==> src/rtl/gpu_console_pkg.sv <==
// gpu_console_pkg: shared constants, control codes, state encoding and
// cursor op codes for the text-mode console writer.
package gpu_console_pkg;

    localparam int COLS         = 80;
    localparam int ROWS         = 30;
    localparam int SCREEN_CELLS = COLS * ROWS;

    localparam logic [7:0] BLANK = 8'h20;

    localparam logic [7:0] CH_BS = 8'h08;
    localparam logic [7:0] CH_LF = 8'h0A;
    localparam logic [7:0] CH_FF = 8'h0C;
    localparam logic [7:0] CH_CR = 8'h0D;

    localparam logic [7:0] PR_LO = 8'h20;
    localparam logic [7:0] PR_HI = 8'h7E;

    localparam logic [6:0]  LAST_COL     = 7'(COLS - 1);
    localparam logic [4:0]  LAST_ROW     = 5'(ROWS - 1);
    localparam logic [11:0] CLR_ROW_LAST = 12'(COLS - 1);
    localparam logic [11:0] CLR_ALL_LAST = 12'(SCREEN_CELLS - 1);

    typedef enum logic [1:0] {
        S_IDLE,
        S_WRITE,
        S_CLR_ROW,
        S_CLR_ALL
    } state_t;

    // Cursor operations applied on the next clock edge
    localparam logic [2:0] OP_NONE = 3'd0;
    localparam logic [2:0] OP_ADV  = 3'd1;
    localparam logic [2:0] OP_NL   = 3'd2;
    localparam logic [2:0] OP_HOME = 3'd3;
    localparam logic [2:0] OP_BACK = 3'd4;
    localparam logic [2:0] OP_CR   = 3'd5;

    // row*80 + col using shifts only; result always < 2400 for legal inputs
    function automatic logic [11:0] cell_addr(input logic [4:0] r,
                                              input logic [6:0] c);
        return ({7'd0, r} << 6) + ({7'd0, r} << 4) + {5'd0, c};
    endfunction

endpackage

==> src/rtl/gpu_console_cursor.sv <==
// gpu_console_cursor: 80x30 cursor registers and linear cell address.
// Ports: clk, rst, op (cursor op code) -> col, row, row_next,
//        wrap_to_new_row (advance would leave the row), addr (row*80+col).
module gpu_console_cursor
    import gpu_console_pkg::*;
(
    input  logic        clk,
    input  logic        rst,
    input  logic [2:0]  op,
    output logic [6:0]  col,
    output logic [4:0]  row,
    output logic [4:0]  row_next,
    output logic        wrap_to_new_row,
    output logic [11:0] addr
);

    // No scrolling: the row after the last one is row 0
    assign row_next        = (row == LAST_ROW) ? 5'd0 : row + 5'd1;
    assign wrap_to_new_row = (col == LAST_COL);
    assign addr            = cell_addr(row, col);

    always_ff @(posedge clk or posedge rst) begin
        if (rst) begin
            col <= 7'd0;
            row <= 5'd0;
        end else begin
            case (op)
                OP_ADV: begin
                    if (wrap_to_new_row) begin
                        col <= 7'd0;
                        row <= row_next;
                    end else begin
                        col <= col + 7'd1;
                    end
                end
                OP_NL: begin
                    col <= 7'd0;
                    row <= row_next;
                end
                OP_HOME: begin
                    col <= 7'd0;
                    row <= 5'd0;
                end
                OP_BACK: begin
                    if (col != 7'd0) col <= col - 7'd1;
                end
                OP_CR: col <= 7'd0;
                default: ;
            endcase
        end
    end

endmodule

==> src/rtl/gpu_console.sv <==
// gpu_console: byte-stream to text RAM writer with CR/LF/BS/FF handling.
// Ports: clk, rst, char_in/char_valid/char_ready (byte handshake),
//        write_address/data_out/w_en (registered RAM write), cursor_col,
//        cursor_row, busy.
module gpu_console
    import gpu_console_pkg::*;
(
    input  logic        clk,
    input  logic        rst,
    input  logic [7:0]  char_in,
    input  logic        char_valid,
    output logic        char_ready,
    output logic [11:0] write_address,
    output logic [7:0]  data_out,
    output logic        w_en,
    output logic [6:0]  cursor_col,
    output logic [4:0]  cursor_row,
    output logic        busy
);

    state_t      state;
    logic [11:0] clr_cnt;
    logic        adv_pending;
    logic [2:0]  op;
    logic [4:0]  row_next;
    logic        wrap;
    logic [11:0] cur_addr;

    logic accept;
    logic is_print;
    logic is_lf;
    logic is_ff;
    logic is_bs_move;
    logic is_cr;

    assign char_ready = !busy && !rst;
    assign accept     = char_valid && char_ready;

    assign is_print   = (char_in >= PR_LO) && (char_in <= PR_HI);
    assign is_lf      = (char_in == CH_LF);
    assign is_ff      = (char_in == CH_FF);
    assign is_cr      = (char_in == CH_CR);
    // Backspace at column 0 falls through as an ignored byte
    assign is_bs_move = (char_in == CH_BS) && (cursor_col != 7'd0);

    gpu_console_cursor u_cursor (
        .clk             (clk),
        .rst             (rst),
        .op              (op),
        .col             (cursor_col),
        .row             (cursor_row),
        .row_next        (row_next),
        .wrap_to_new_row (wrap),
        .addr            (cur_addr)
    );

    // Printables move the cursor one cycle late, after their write is out
    always_comb begin
        op = OP_NONE;
        if (state == S_IDLE && accept) begin
            if (is_lf)           op = OP_NL;
            else if (is_ff)      op = OP_HOME;
            else if (is_bs_move) op = OP_BACK;
            else if (is_cr)      op = OP_CR;
        end else if (state == S_WRITE && adv_pending) begin
            op = OP_ADV;
        end
    end

    always_ff @(posedge clk or posedge rst) begin
        if (rst) begin
            state         <= S_IDLE;
            w_en          <= 1'b0;
            write_address <= 12'd0;
            data_out      <= 8'd0;
            busy          <= 1'b0;
            clr_cnt       <= 12'd0;
            adv_pending   <= 1'b0;
        end else begin
            w_en <= 1'b0;
            unique case (state)
                S_IDLE: begin
                    if (accept) begin
                        unique case (1'b1)
                            is_print: begin
                                w_en          <= 1'b1;
                                write_address <= cur_addr;
                                data_out      <= char_in;
                                adv_pending   <= 1'b1;
                                busy          <= 1'b1;
                                state         <= S_WRITE;
                            end
                            is_lf: begin
                                w_en          <= 1'b1;
                                write_address <= cell_addr(row_next, 7'd0);
                                data_out      <= BLANK;
                                clr_cnt       <= 12'd0;
                                busy          <= 1'b1;
                                state         <= S_CLR_ROW;
                            end
                            is_ff: begin
                                w_en          <= 1'b1;
                                write_address <= 12'd0;
                                data_out      <= BLANK;
                                clr_cnt       <= 12'd0;
                                busy          <= 1'b1;
                                state         <= S_CLR_ALL;
                            end
                            is_bs_move: begin
                                w_en          <= 1'b1;
                                write_address <= cur_addr - 12'd1;
                                data_out      <= BLANK;
                                adv_pending   <= 1'b0;
                                busy          <= 1'b1;
                                state         <= S_WRITE;
                            end
                            default: ;
                        endcase
                    end
                end
                S_WRITE: begin
                    adv_pending <= 1'b0;
                    if (adv_pending && wrap) begin
                        w_en          <= 1'b1;
                        write_address <= cell_addr(row_next, 7'd0);
                        data_out      <= BLANK;
                        clr_cnt       <= 12'd0;
                        state         <= S_CLR_ROW;
                    end else begin
                        busy  <= 1'b0;
                        state <= S_IDLE;
                    end
                end
                S_CLR_ROW: begin
                    if (clr_cnt == CLR_ROW_LAST) begin
                        busy  <= 1'b0;
                        state <= S_IDLE;
                    end else begin
                        w_en          <= 1'b1;
                        write_address <= write_address + 12'd1;
                        clr_cnt       <= clr_cnt + 12'd1;
                    end
                end
                S_CLR_ALL: begin
                    if (clr_cnt == CLR_ALL_LAST) begin
                        busy  <= 1'b0;
                        state <= S_IDLE;
                    end else begin
                        w_en          <= 1'b1;
                        write_address <= write_address + 12'd1;
                        clr_cnt       <= clr_cnt + 12'd1;
                    end
                end
                default: state <= S_IDLE;
            endcase
        end
    end

endmodule
==> config.mk <==
export PLATFORM = asap7
export DESIGN_NAME = gpu_console
export DESIGN_NICKNAME = d
export VERILOG_FILES = /design/src/rtl/gpu_console_pkg.sv /design/src/rtl/gpu_console_cursor.sv /design/src/rtl/gpu_console.sv
export SDC_FILE = /design/constraint.sdc
export NUM_CORES = 1
export LEC_CHECK = 0
export ABC_CLOCK_PERIOD_IN_PS = 630
export BUFFER_PORTS_ARGS = -buffer_cell BUFx3_ASAP7_75t_R
export CAP_MARGIN = 0
export CORE_ASPECT_RATIO = 0.6
export CORE_MARGIN = 1
export CORE_UTILIZATION = 50
export CORNER = TC
export CTS_CLUSTER_DIAMETER = 30
export DETAILED_ROUTE_END_ITERATION = 10
export HOLD_SLACK_MARGIN = 15.0
export MAX_ROUTING_LAYER = M5
export PLACE_DENSITY = 0.72
export SYNTH_ARGS = -nofsm -noshare
export SYNTH_HDL_FRONTEND = slang
export SYNTH_SLANG_ARGS = --single-unit
==> constraint.sdc <==
# times in ps, capacitances in fF
create_clock -name clk -period 630 [get_ports clk]
set_input_delay 94.5 -clock clk [delete_from_list [all_inputs] [get_ports clk]]
set_output_delay 94.5 -clock clk [all_outputs]
set_load 2 [all_outputs]
# After elaboration in Yosys (flattened, before gate mapping)
# Index checks and enable logic that the tools add are counted.
[op_classes] div_mod_pow=0 n_bitwise=0 n_reduce_logical=27 add_sub_neg=9 n_shift=0 n_mux=49 magnitude_cmp=2 n_eq_ne=31 n_mul=0
[ops] op="$pmux W12 S4" n=3
[ops] op="$mux W12" n=9
[ops] op="$eq A8 B4 Y1 const B" n=4
[ops] op="$pmux W8 S2" n=2
[ops] op="$add A11 B9 Y12" n=2
[ops] op="$add A12 B1 Y12 const B" n=2
[ops] op="$pmux W7 S3" n=1
[ops] op="$ne A2 B2 Y1 const B" n=10
[ops] op="$mux W8" n=2
[ops] op="$mux W3" n=5
[ops] op="$pmux W5 S3" n=1
[ops] op="$reduce_and A5 Y1" n=3
[ops] op="$mux W7" n=2
[ops] op="$add A12 B7 Y12" n=1
[ops] op="$eq A12 B12 Y1 const B" n=1
[ops] op="$eq A12 B7 Y1 const B" n=1
[ops] op="$mux W1" n=12
[ops] op="$sub A12 B1 Y12 const B" n=1
[ops] op="$mux W5" n=2
[ops] op="$ge A8 B6 Y1 const B" n=1
[ops] op="$le A8 B7 Y1 const B" n=1
[ops] op="$mux W2" n=4
[ops] op="$pmux W1 S4" n=2
[ops] op="$pmux W2 S4" n=1
[ops] op="28 further kinds" n=45
[totals] latchBits=0 romBits=0 ff_bits=49 elab_cells=127 out_inout_bits=35 input_bits=11 memories=0 mem_bits_rw=0

# Logic depth before layout (Yosys ltp)
# Gate-level depths: netlist (run 1).
[depth] ltp_word=10 ltp_mapped=12 depth_no_buf=11

# Hierarchy
# From an unflattened synthesis (run 1), not the netlist that was laid out.
[unflattened] hier_cells=503 hier_area_um2=62.490
[by_module_without_submodules] mod="gpu_console" seq_area_each_um2=13.647 n_inst=1 cells_per_inst=329 area_each_um2=41.874
[by_module_without_submodules] mod="gpu_console_cursor" seq_area_each_um2=4.549 n_inst=1 cells_per_inst=174 area_each_um2=20.616

# Least setup slack after synthesis (run 1)
# No wires, ideal clock.
[synth_path] kind="reg2reg" startpoint="register u_cursor.col[6]" endpoint="register write_address[10]" arrival_time_ps=487.9 n_path_buf=0 synth_period_minus_slack_ps=515.4 setup_ps=27.5 setup_slack_ps=114.6 t_required_ps=602.5 path_stages_with_launch=12 path_cell_list="DFFASRHQNx1 -> FAx1 -> INVx1 -> FAx1 -> FAx1 -> XNOR2x1 -> XNOR2x2 -> XNOR2x2 -> OR3x1 -> OR4x1 -> AO31x2 -> AOI22x1"
[synth_between] elab_chain_cells=5 word_cells_on_any_way=12 classes_between="add/sub (2); eq/ne (3); mux (3); reduce/logical (4)"
[synth_rtl] element="start: declaration" line="gpu_console_cursor.sv:10" rtl="output logic [6:0] col,"
[synth_rtl] element="start signal: assignment" line="gpu_console_cursor.sv:33" rtl="col <= col + 7'd1;"
[synth_rtl] element="start signal: assignment" line="gpu_console_cursor.sv:45" rtl="if (col != 7'd0) col <= col - 7'd1;"
[synth_rtl] element="$add A12 B7 Y12 / $reduce_bool A7 Y1 (equally long branches)" line="gpu_console_pkg.sv:42, gpu_console.sv:44"
[synth_rtl] element="$sub A12 B1 Y12 / $logic_and A1 B1 Y1 (equally long branches)" line="gpu_console.sv:111, gpu_console.sv:44"
[synth_rtl] element="$pmux W12 S4" line="gpu_console.sv:84" rtl="unique case (1'b1)"
[synth_rtl] element="$mux W12" line="gpu_console.sv:83" rtl="if (accept) begin"
[synth_rtl] element="$pmux W12 S4" line="gpu_console.sv:81" rtl="unique case (state)"
[synth_rtl] element="end signal: assignment" line="gpu_console.sv:87" rtl="write_address <= cur_addr;"
[synth_rtl] element="end signal: assignment" line="gpu_console.sv:95" rtl="write_address <= cell_addr(row_next, 7'd0);"
[synth_rtl] element="end signal: assignment" line="gpu_console.sv:111" rtl="write_address <= cur_addr - 12'd1;"
[synth_rtl] element="end: declaration" line="gpu_console.sv:13" rtl="output logic [11:0] write_address,"
# Parallel ways exist; a longest one is shown, timed or not. The select of a mux whose other input is x is not followed.
# A chain may end at the register's enable or synchronous reset.

# Worst setup path after layout (run 1)
[layout_path] startpoint="register u_cursor.col[6]" endpoint="register write_address[9]"
# The elaborated chain is that of the path after synthesis.

==> qor.yml, run 1 <==
timing:
  period_share_pct: 86.82
  hold_slack_ps: 50.60
  rsz0062_at_grt: "no"
  final.setup.tns_ps: 0
  skew_ps: 3.737
  drv_slew: 0
  fmax_ghz: 1.828
  worst_pin_slew_ps: 206.3
  hold_viol: 0
  setup_viol: 0
  min_period_ps: 547.0
  relSlewSlack_pct: 35.54
yosys:
  synth_cells: 495
  yosysSeqAreaShare_pct: 29.54
  syn_avg_cell_area_sq_um: 0.1244
  ys_warn_count: 1
  ys_ff_latch: 48
  synthFlopType: "DFFASRHQNx1"
  synth-async-reset-ratio_pct: 100.0
  syn_area_sq_um: 61.60
  synthDistinctLibCells: 50
die:
  start_util_pct: 51.62
  core-area_sq_um: 119.3
  placementRows: 31
  die_w_microns: 16.33
  ios: 46
  die_area_sq_um: 173.0
  die_h_microns: 10.60
cts:
  cts_buffers: 5
  post_cts_resized: 0
  clk_path_buf_depth: 2
  cts_tree: "built"
  clk_latency_ps: 59
  cts_hold_buffers: 0
  clk_pin_slew_ps: 29
  htree_levels: 2
  cts_setup_buffers: 0
  cts.root.buffer_cell: "BUFx4"
  clock-sinks: 48
power:
  p_seq_share_pct: 50.7
  leakage_nw: 68.93
  powerDensity_nw_per_um2: 1898
  max-vdd-ir-drop_mv: 0.8948
  intPower_w: 0.00009046
  sw_frac_of_total_pct: 29.83
  pwr-share-clk_pct: 41.2
  comb_power_share_pct: 8.1
  switchingPower_w: 0.00003848
route:
  wl_per_cell_microns: 2.189
  routed_wl_microns: 1379
  antenna_left: 0
  vias_per_cell: 7.889
  drt-pass1-iter-count: 4
  vias: 4970
  drt_iter0_markers: 144
  drc: 0
layout:
  drive_gt1_share_pct: 29.23
  final_cell_mix: "INVx1 (69), BUFx3 (49), DFFASRHQNx1 (48), TIEHIx1 (48), NAND2x1 (37)"
  fin_nets: 582
  final_common_cell: "INVx1"
  area_delta_synth_final_pct: 10.34
  num-fill-cells: 656
  antennaDiodeCount: 0
critical_path:
  cp-start-kind: "flop"
  critPathRequiredTime_ps: 687
  path_buf_inv: 1
  path_max_fanout: 6
  criticalPathCategory: "flop to flop"
  critical_path.cell_chain: "FAx1 -> INVx1 -> FAx1 -> FAx1 -> XNOR2x1 -> XNOR2x2 -> XNOR2x2 -> OR4x1 -> AND3x1 -> OR4x1 -> AO32x1"
  timing.rr.start: "u_cursor.col[6]"
  critPathSlowestCell: "FAx1"
  arrival_ps: 604
  path_common_cell: "FAx1"
  path_delay_family: "adder cells"
  cp-end-kind: "flop"
  crit_path_start: "u_cursor.col[6]"
  ff2ff_path_depth: 11
  slowest_delay_ps: 95
  cp.depth: 11
grt:
  grt_max_degree: 50
  grt_pass1_wl_microns: 2187
  track_usage_pct: 12.68
  grt_overflow: 0
  grt_pass1_vias: 4287
place:
  port_buffers: 44
  dp_hpwl_microns: 1034
  gp_congestion: 0.6650
job:
  cap_violations: 0
worst_hold_path:
  worstHoldPathType: "input port to flop"
  hold_start: "char_in[4]"
  hold_depth: 3
outcome:
  outcome: "complete, no violations"
[state kept, by name (all words and copies together) (netlist names)]
register	flops
busy	1
state	2
adv_pending	1
data_out	7
w_en	1
clr_cnt	12
write_address	12
u_cursor.col	7
u_cursor.row	5
[power by group through the flow]
stage	Clock [W]	Combinational (W)	Sequential, W
after CTS	0.0000538	0.0000103	0.0000654
final	0.0000531	0.0000104	0.0000654
after detailed placement	0	0.0000103	0.0000676
after floorplan	0	0.00000742	0.0000676
after global routing	0.0000565	0.0000111	0.0000654
after global placement	0	0.0000102	0.0000676
[metrics by stage]
step	setup slack, ps	utilization, %	std cells	power, W	cell area, sq um
2_1_floorplan	114.7	-	542	0.00007504	63.66
3_3_place_gp	93.98	56.26	622	0.00007782	67.13
3_5_place_dp	82.01	56.26	622	0.00007786	67.13
4_1_cts	83.10	56.96	630	0.0001296	67.97
5_1_grt	58.19	56.96	630	0.0001329	67.97
6_report	83.03	56.96	630	0.0001290	67.97
[Yosys cell counts, types with 3 or more instances]
cell | n | area (sq um)
INVx1 | 70 | 3.062
DFFASRHQNx1 | 48 | 18.20
NAND2x1 | 37 | 3.237
AO21x1 | 35 | 3.062
OR3x1 | 32 | 2.799
OA21x2 | 31 | 3.164
NOR2x1 | 21 | 1.837
BUFx2 | 19 | 1.385
OAI21x1 | 17 | 1.983
OA211x2 | 16 | 1.866
OR2x2 | 15 | 1.312
AND3x1 | 14 | 1.225
OR4x1 | 13 | 1.327
AND2x2 | 11 | 0.9623
OAI22x1 | 11 | 1.604
XNOR2x2 | 11 | 1.764
AO221x1 | 10 | 1.458
AO32x1 | 8 | 0.9331
BUFx3 | 8 | 0.6998
OR5x1 | 6 | 0.6998
AND4x1 | 4 | 0.4082
AOI211x1 | 4 | 0.6998
AOI21x1 | 4 | 0.4666
FAx1 | 4 | 0.8165
NOR3x1 | 4 | 0.6415
AO22x1 | 3 | 0.3937
AOI22x1 | 3 | 0.4374
BUFx6f | 3 | 0.4374
NOR2x2 | 3 | 0.4374
OR3x2 | 3 | 0.3062
XNOR2x1 | 3 | 0.5249
[cell type report]
class	count	area (sq um)	share of cell area, %
Tie cell	49	2.143	3.153
Sequential cell	48	18.20	26.77
Clock buffer	7	0.7582	1.115
Timing Repair Buffer	49	4.287	6.306
Multi-Input combinational cell	342	37.47	55.13
Tap cell	62	1.808	2.660
Inverter	72	3.222	4.740
Clock inverter	1	0.08748	0.1287
[worst reg2reg max path: cells and delay by family, from the launching register on]
family | cells | stage delay [ps]
adders and majority gates | 3 | 197
xor gates and xnor gates | 3 | 105
and+or+nand+nor | 3 | 101
DFF | 1 | 89
AOI/OAI and AO/OA | 1 | 31
buffers and inverters | 1 | 22
[metal layers]
metal	vias to the layer above	wire, microns	GRT usage (%)	part of all wire [%]
M5	0	20	1.122	1.5
M4	30	202	4.102	15
M1	1817	-	-	-
M7	-	0	-	0
M6	0	0	-	0
M2	2715	581	26.31	42
M3	408	573	16.31	42
[kinds of logic (layout without fill, tap and decap cells)]
kind of cell	count (synthesis)	count (layout)	share of synthesized area [%]
simple gates	170	170	26.41
flops	48	48	29.54
fa+ha+maj	4	4	1.325
other cells	2	49	0.1420
xor+xnor	16	16	4.237
buf+inv	103	129	9.491
compound gates	152	152	28.85
[worst paths after layout]
path                                    end  slack [ps]
setup / recovery           write_address[9]          83
max in group asynchronous  write_address[1]         505
min in group asynchronous       data_out[4]          77
setup reg to reg           write_address[9]          83
hold reg to reg                 data_out[2]          56
hold / removal                  data_out[4]          51
(Power assumes the default switching activity.)
==> inputs of run 2 (changes only) <==
Settings changed: ABC_AREA from default to 1, CORE_MARGIN 1 to 1.5.
==> run 2 against run 1 <==
  * Final cell count grew 9.5%
  * Clock skew grew 0.36 ps
  * Sequential share of layout area is 2.0 points lower
  * Global-route usage down 2.2 points
  * Critical endpoint is now write_address[11]
  * Critical path type unchanged
  * Fmax is 0.81% higher
  * Sequential power rose to 2.6 times the previous value
  * Register-to-register slack improved by 4 ps
  * Final area up 8.2%
  * Worst hold slack improved by 1.8 ps
==> qor.yml, run 2 <==
outcome:
  outcome: "complete, no violations"
cts:
  htree_levels: 2
  clk_path_buf_depth: 2
  clk_pin_slew_ps: 30
  clock-sinks: 48
  cts_hold_buffers: 0
  post_cts_resized: 0
  cts_buffers: 5
  cts.root.buffer_cell: "BUFx4"
  cts_tree: "built"
  cts_setup_buffers: 0
  clk_latency_ps: 60
yosys:
  synth-async-reset-ratio_pct: 100.0
  syn_area_sq_um: 66.41
  synth_area_leaders: "DFFASRHQNx1 (27%), NAND2x1 (10%), OAI21x1 (7.2%)"
  ys_warn_count: 1
  ys_ff_latch: 48
  yosysSeqAreaShare_pct: 27.40
  ys_top_cells_by_count: "INVx1 (79), NAND2x1 (76), DFFASRHQNx1 (48)"
  synth_cells: 543
  synthFlopType: "DFFASRHQNx1"
  yosysMostFrequentCell: "INVx1"
  syn_avg_cell_area_sq_um: 0.1223
  synth_top_area_share_pct: 27.40
  synthDistinctLibCells: 41
  yosys.area.top_type: "DFFASRHQNx1"
timing:
  hold_viol: 0
  drv_slew: 0
  fmax_ghz: 1.843
  min_period_ps: 542.6
  worst_pin_slew_ps: 210.0
  period_share_pct: 86.12
  final.setup.tns_ps: 0
  skew_ps: 4.096
  setup_viol: 0
  rsz0062_at_grt: "no"
  hold_slack_ps: 52.40
  relSlewSlack_pct: 34.38
grt:
  track_usage_pct: 10.44
  grt_pass1_vias: 4392
  grt_pass1_wl_microns: 2215
  grt_overflow: 0
  grt_max_degree: 49
job:
  cap_violations: 0
critical_path:
  arrival_ps: 587
  path_max_fanout: 10
  critical_path.cell_chain: "FAx1 -> INVx1 -> FAx1 -> FAx1 -> INVx1 -> NOR3x1 -> NAND2x1 -> AOI21x1 -> AND2x2 -> OAI21x1 -> NAND2x1 -> AOI21x1"
  critPathRequiredTime_ps: 674
  path_delay_family: "adder cells"
  cp-start-kind: "flop"
  criticalPathCategory: "flop to flop"
  path_buf_inv: 2
  path_common_cell: "FAx1"
  slowest_delay_ps: 108
  critPathSlowestCell: "FAx1"
  cp-end-kind: "flop"
worst_hold_path:
  worstHoldPathType: "input port to flop"
power:
  leakage_nw: 59.88
  max-vdd-ir-drop_mv: 2.182
  powerDensity_nw_per_um2: 8153
route:
  drt_iter0_markers: 104
  drc: 0
  wl_per_cell_microns: 2.012
  routed_wl_microns: 1388
  m4WireLength_microns: 138
  drt-pass1-iter-count: 4
  vias_per_cell: 6.977
  antenna_left: 0
  wl_m2_microns: 635
  vias: 4814
  wl_m3_microns: 581
layout:
  top_regs: "clr_cnt x12, write_address x12"
  fin_cells: 690
  antennaDiodeCount: 0
  final_cell_mix: "INVx1 (78), NAND2x1 (76), DFFASRHQNx1 (48), TIEHIx1 (48), BUFx3 (47)"
  final_common_cell: "INVx1"
  area_delta_synth_final_pct: 10.71
  drive_gt1_share_pct: 25.72
  fin_nets: 640
  stdcell_area_sq_um: 73.53
die:
  start_util_pct: 51.76
  die_area_sq_um: 213.2
  placementRows: 32
  core-area_sq_um: 128.3
  die_h_microns: 11.93
  die_w_microns: 17.88
  ios: 46
place:
  placed_area_sq_um: 72.55
  dp_hpwl_microns: 1121
  gp_congestion: 0.6610
  place_inst: 682
  port_buffers: 44
## run 2: changes by cell type in the layout (fill, tap and decap cells not counted), sizes merged, moves of 12 or more
cell   change
OA21      -16
AOI21     +24
AND2      +23
OR3       -24
NOR2      +26
OR2       -13
OR4       -12
INV       +18
NAND3     +13
XOR2      +17
NAND2     +45
OAI21     +24
OA211     -14
## run 2: layer usage
| layer | vias up | share of wire [%] | GRT usage, % |
|---|---|---|---|
| M5 | 0 | 2.3 | 1.359 |
| M6 | 0 | 0 | - |
| M2 | 2704 | 46 | 21.32 |
| M1 | 1832 | - | - |
| M3 | 246 | 42 | 13.95 |
| M7 | - | 0 | - |
| M4 | 32 | 9.9 | 2.495 |
## run 2: logic make-up (layout without fill, tap and decap cells)
kind of cell	Yosys count	after routing	synth area share (%)
AOI/OAI and AO/OA	130	130	22.17
xor gates and xnor gates	24	24	5.796
DFF	48	48	27.40
other	2	49	0.1317
adders and majority gates	4	4	1.229
buffers and inverters	108	144	9.177
and+or+nand+nor	227	227	34.09
## run 2: report_power, final
group          total (W)  leakage (nW)  internal [W]  switching, W
Sequential      0.000173          8.01      0.000130     0.0000428
Clock          0.0000497         0.892     0.0000170     0.0000326
Combinational   0.000377          51.0      0.000162      0.000215
## run 2: worst register-to-register path, stage delays in order (launching register included)
cell and delay, ps:
DFFASRHQNx1 106, FAx1 109, INVx1 24, FAx1 35
FAx1 92, INVx1 35, NOR3x1 25, NAND2x1 20
AOI21x1 19, AND2x2 26, OAI21x1 13, NAND2x1 12
AOI21x1 12
## run 2: cell type report
cell class,instances,area [sq um]
fill,698,54.78
multi-input combinational,385,42.03
sequential,48,18.20
inverter,89,4.199
timing repair buffer,47,4.112
tie,49,2.143
tap,64,1.866
clock buffer,5,0.5103
clock inverter,3,0.4666
## run 2: path summary, 6_finish.rpt
kind	startpoint	cells after the start	end	slack [ps]
min in group asynchronous	rst	2	data_out[6]	83
min reg2reg	data_out[0]	1	data_out[0]	55
min	char_in[3]	3	data_out[3]	52
max reg2reg	u_cursor.row[2]	12	write_address[11]	87
max in group asynchronous	rst	2	u_cursor.col[0]	508
max	u_cursor.row[2]	12	write_address[11]	87
## run 2: metrics by stage
stage               worst slack [ps]  utilization (%)  total power (W)
floorplan                      169.4                -        0.0004856
global placement               118.9            56.55        0.0005481
detailed placement             95.78            56.55        0.0005521
CTS                            90.78            57.31        0.0006025
global route                   67.17            57.31        0.0006255
finish                         87.44            57.31        0.0005995
==> inputs of run 3 (changes only) <==
Settings changed: BUFFER_PORTS_ARGS -buffer_cell BUFx3_ASAP7_75t_R to -buffer_cell BUFx2_ASAP7_75t_R, GPL_TIMING_DRIVEN from default to 0.
==> run 3 against run 2 <==
  * Clock-buffer cell count grew 2
  * Core utilization grew 1.1 points
  * Sequential share of layout area shrank 0.45 points
  * Power rose by 1.6%
  * Critical endpoint unchanged
  * First-iteration DRC count shrank 6.7%
  * Final area grew 1.9%
==> qor.yml, run 3 (synthesis results as in run 2) <==
layout:
  antennaDiodeCount: 0
  final_common_cell: "INVx1"
  area_delta_synth_final_pct: 12.78
  drive_gt1_share_pct: 27.68
  final_cell_mix: "INVx1 (78), NAND2x1 (76), BUFx2 (49)"
  fin_nets: 657
  top_regs: "clr_cnt x12, write_address x12"
critical_path:
  criticalPathCategory: "flop to flop"
  path_max_fanout: 4
  timing.rr.start: "u_cursor.col[6]"
  cp-start-kind: "flop"
  cp-end-kind: "flop"
  reg2reg_to: "write_address[11]"
  critPathRequiredTime_ps: 673
  ff2ff_path_depth: 12
  r2r_slack_ps: 117
  arrival_ps: 556
cts:
  cts_setup_buffers: 0
  clk_latency_ps: 60
  cts_hold_buffers: 0
  cts_tree: "built"
  cts_buffers: 5
  post_cts_resized: 0
  clock-sinks: 48
  clk_path_buf_depth: 2
  cts.root.buffer_cell: "BUFx4"
  clk_pin_slew_ps: 29
  htree_levels: 2
place:
  gp_congestion: 0.6276
  port_buffers: 44
  place_ws_ps: 119.0
  dp_hpwl_microns: 1150
job:
  cap_violations: 0
power:
  sw_frac_of_total_pct: 47.58
  switchingPower_w: 0.0002899
  powerDensity_nw_per_um2: 8136
  max-vdd-ir-drop_mv: 2.533
  comb_power_share_pct: 63.2
  finalPower_w: 0.0006093
  leakage_nw: 62.34
  p_seq_share_pct: 26.9
  intPower_w: 0.0003194
  pwr-share-clk_pct: 9.9
timing:
  period_share_pct: 81.46
  min_period_ps: 513.2
  relSlewSlack_pct: 61.85
  fin_ws_ps: 116.8
  skew_ps: 4.666
  worst_pin_slew_ps: 122.1
  final.setup.tns_ps: 0
  rsz0062_at_grt: "no"
  setup_viol: 0
  drv_slew: 0
  hold_viol: 0
  fmax_ghz: 1.949
  hold_slack_ps: 55.25
outcome:
  outcome: "complete, no violations"
route:
  routed_wl_microns: 1384
  vias_per_cell: 6.876
  drc: 0
  vias: 4861
  wl_per_cell_microns: 1.958
  drt-pass1-iter-count: 4
  antenna_left: 0
  drt_iter0_markers: 97
die:
  core-area_sq_um: 128.3
  start_util_pct: 51.76
  ios: 46
  die_w_microns: 17.88
  die_h_microns: 11.93
  placementRows: 32
  die_area_sq_um: 213.2
grt:
  track_usage_pct: 10.47
  grt_overflow: 0
  grt_max_degree: 26
  grt_pass1_wl_microns: 2207
  grt_pass1_vias: 4448
worst_hold_path:
  hold_start: "data_out[2]"
  hold_depth: 1
  worstHoldEndpoint: "data_out[2]"
  worstHoldPathType: "flop to flop"
==> run 3: cell count changes in the layout (fill, tap and decap cells not counted), sizes merged <==
cell and delta:
CKINVDC -1, INV -1, BUF +19
==> run 3: layer usage <==
metal	share of wire [%]	global-route usage (%)	wire length (microns)
M2	44	21.55	609
M3	42	14.01	582
M4	12	2.423	163
M5	2.1	1.201	29
M6	0	-	0
M7	0	-	0
==> run 3: final cells by class <==
type	count	area [sq um]
buffer	19	1.910
clock buffer	7	0.9185
clock inverter	1	0.1021
fill	715	53.41
inverter	89	4.199
multi-input combinational	385	42.03
sequential	48	18.20
tap	64	1.866
tie	49	2.143
timing repair buffer	45	3.528
==> run 3: worst max path at each step <==
| stage | start | endpoint | slack (ps) |
|---|---|---|---|
| 2_1_floorplan | u_cursor.col[6] | write_address[11] | 169 |
| 3_3_place_gp | u_cursor.col[6] | write_address[11] | 122 |
| 3_5_place_dp | u_cursor.col[6] | write_address[11] | 119 |
| 4_1_cts | u_cursor.col[6] | write_address[11] | 115 |
| 5_1_grt | u_cursor.col[6] | write_address[11] | 96 |
| 6_report | u_cursor.col[6] | write_address[11] | 117 |
==> run 3: worst max-delay path: stages, from the launching register on <==
cell and delay [ps]:
DFFASRHQNx1 89, FAx1 102, INVx1 23, FAx1 32, FAx1 93, INVx1 33, NOR3x1 26, NAND2x1 19
AOI21x1 17, AND2x2 25, OAI21x1 13, NAND2x1 12, AOI21x1 12
==> run 3: power by group through the flow <==
stage,clock network (W),logic (W),registers [W]
after detailed placement,0,0.000385,0.000167
after floorplan,0,0.000323,0.000163
after global placement,0,0.000381,0.000166
final,0.0000606,0.000385,0.000164
after CTS,0.0000613,0.000386,0.000164
after global routing,0.0000645,0.000404,0.000167
==> run 3: metrics by stage <==
step | cell area, sq um | utilization, % | std cells
5_1_grt | 74.90 | 58.38 | 707
6_report | 74.90 | 58.38 | 707
4_1_cts | 74.90 | 58.38 | 707
3_3_place_gp | 73.54 | 57.32 | 698
2_1_floorplan | 68.47 | - | 590
3_5_place_dp | 73.88 | 57.58 | 699
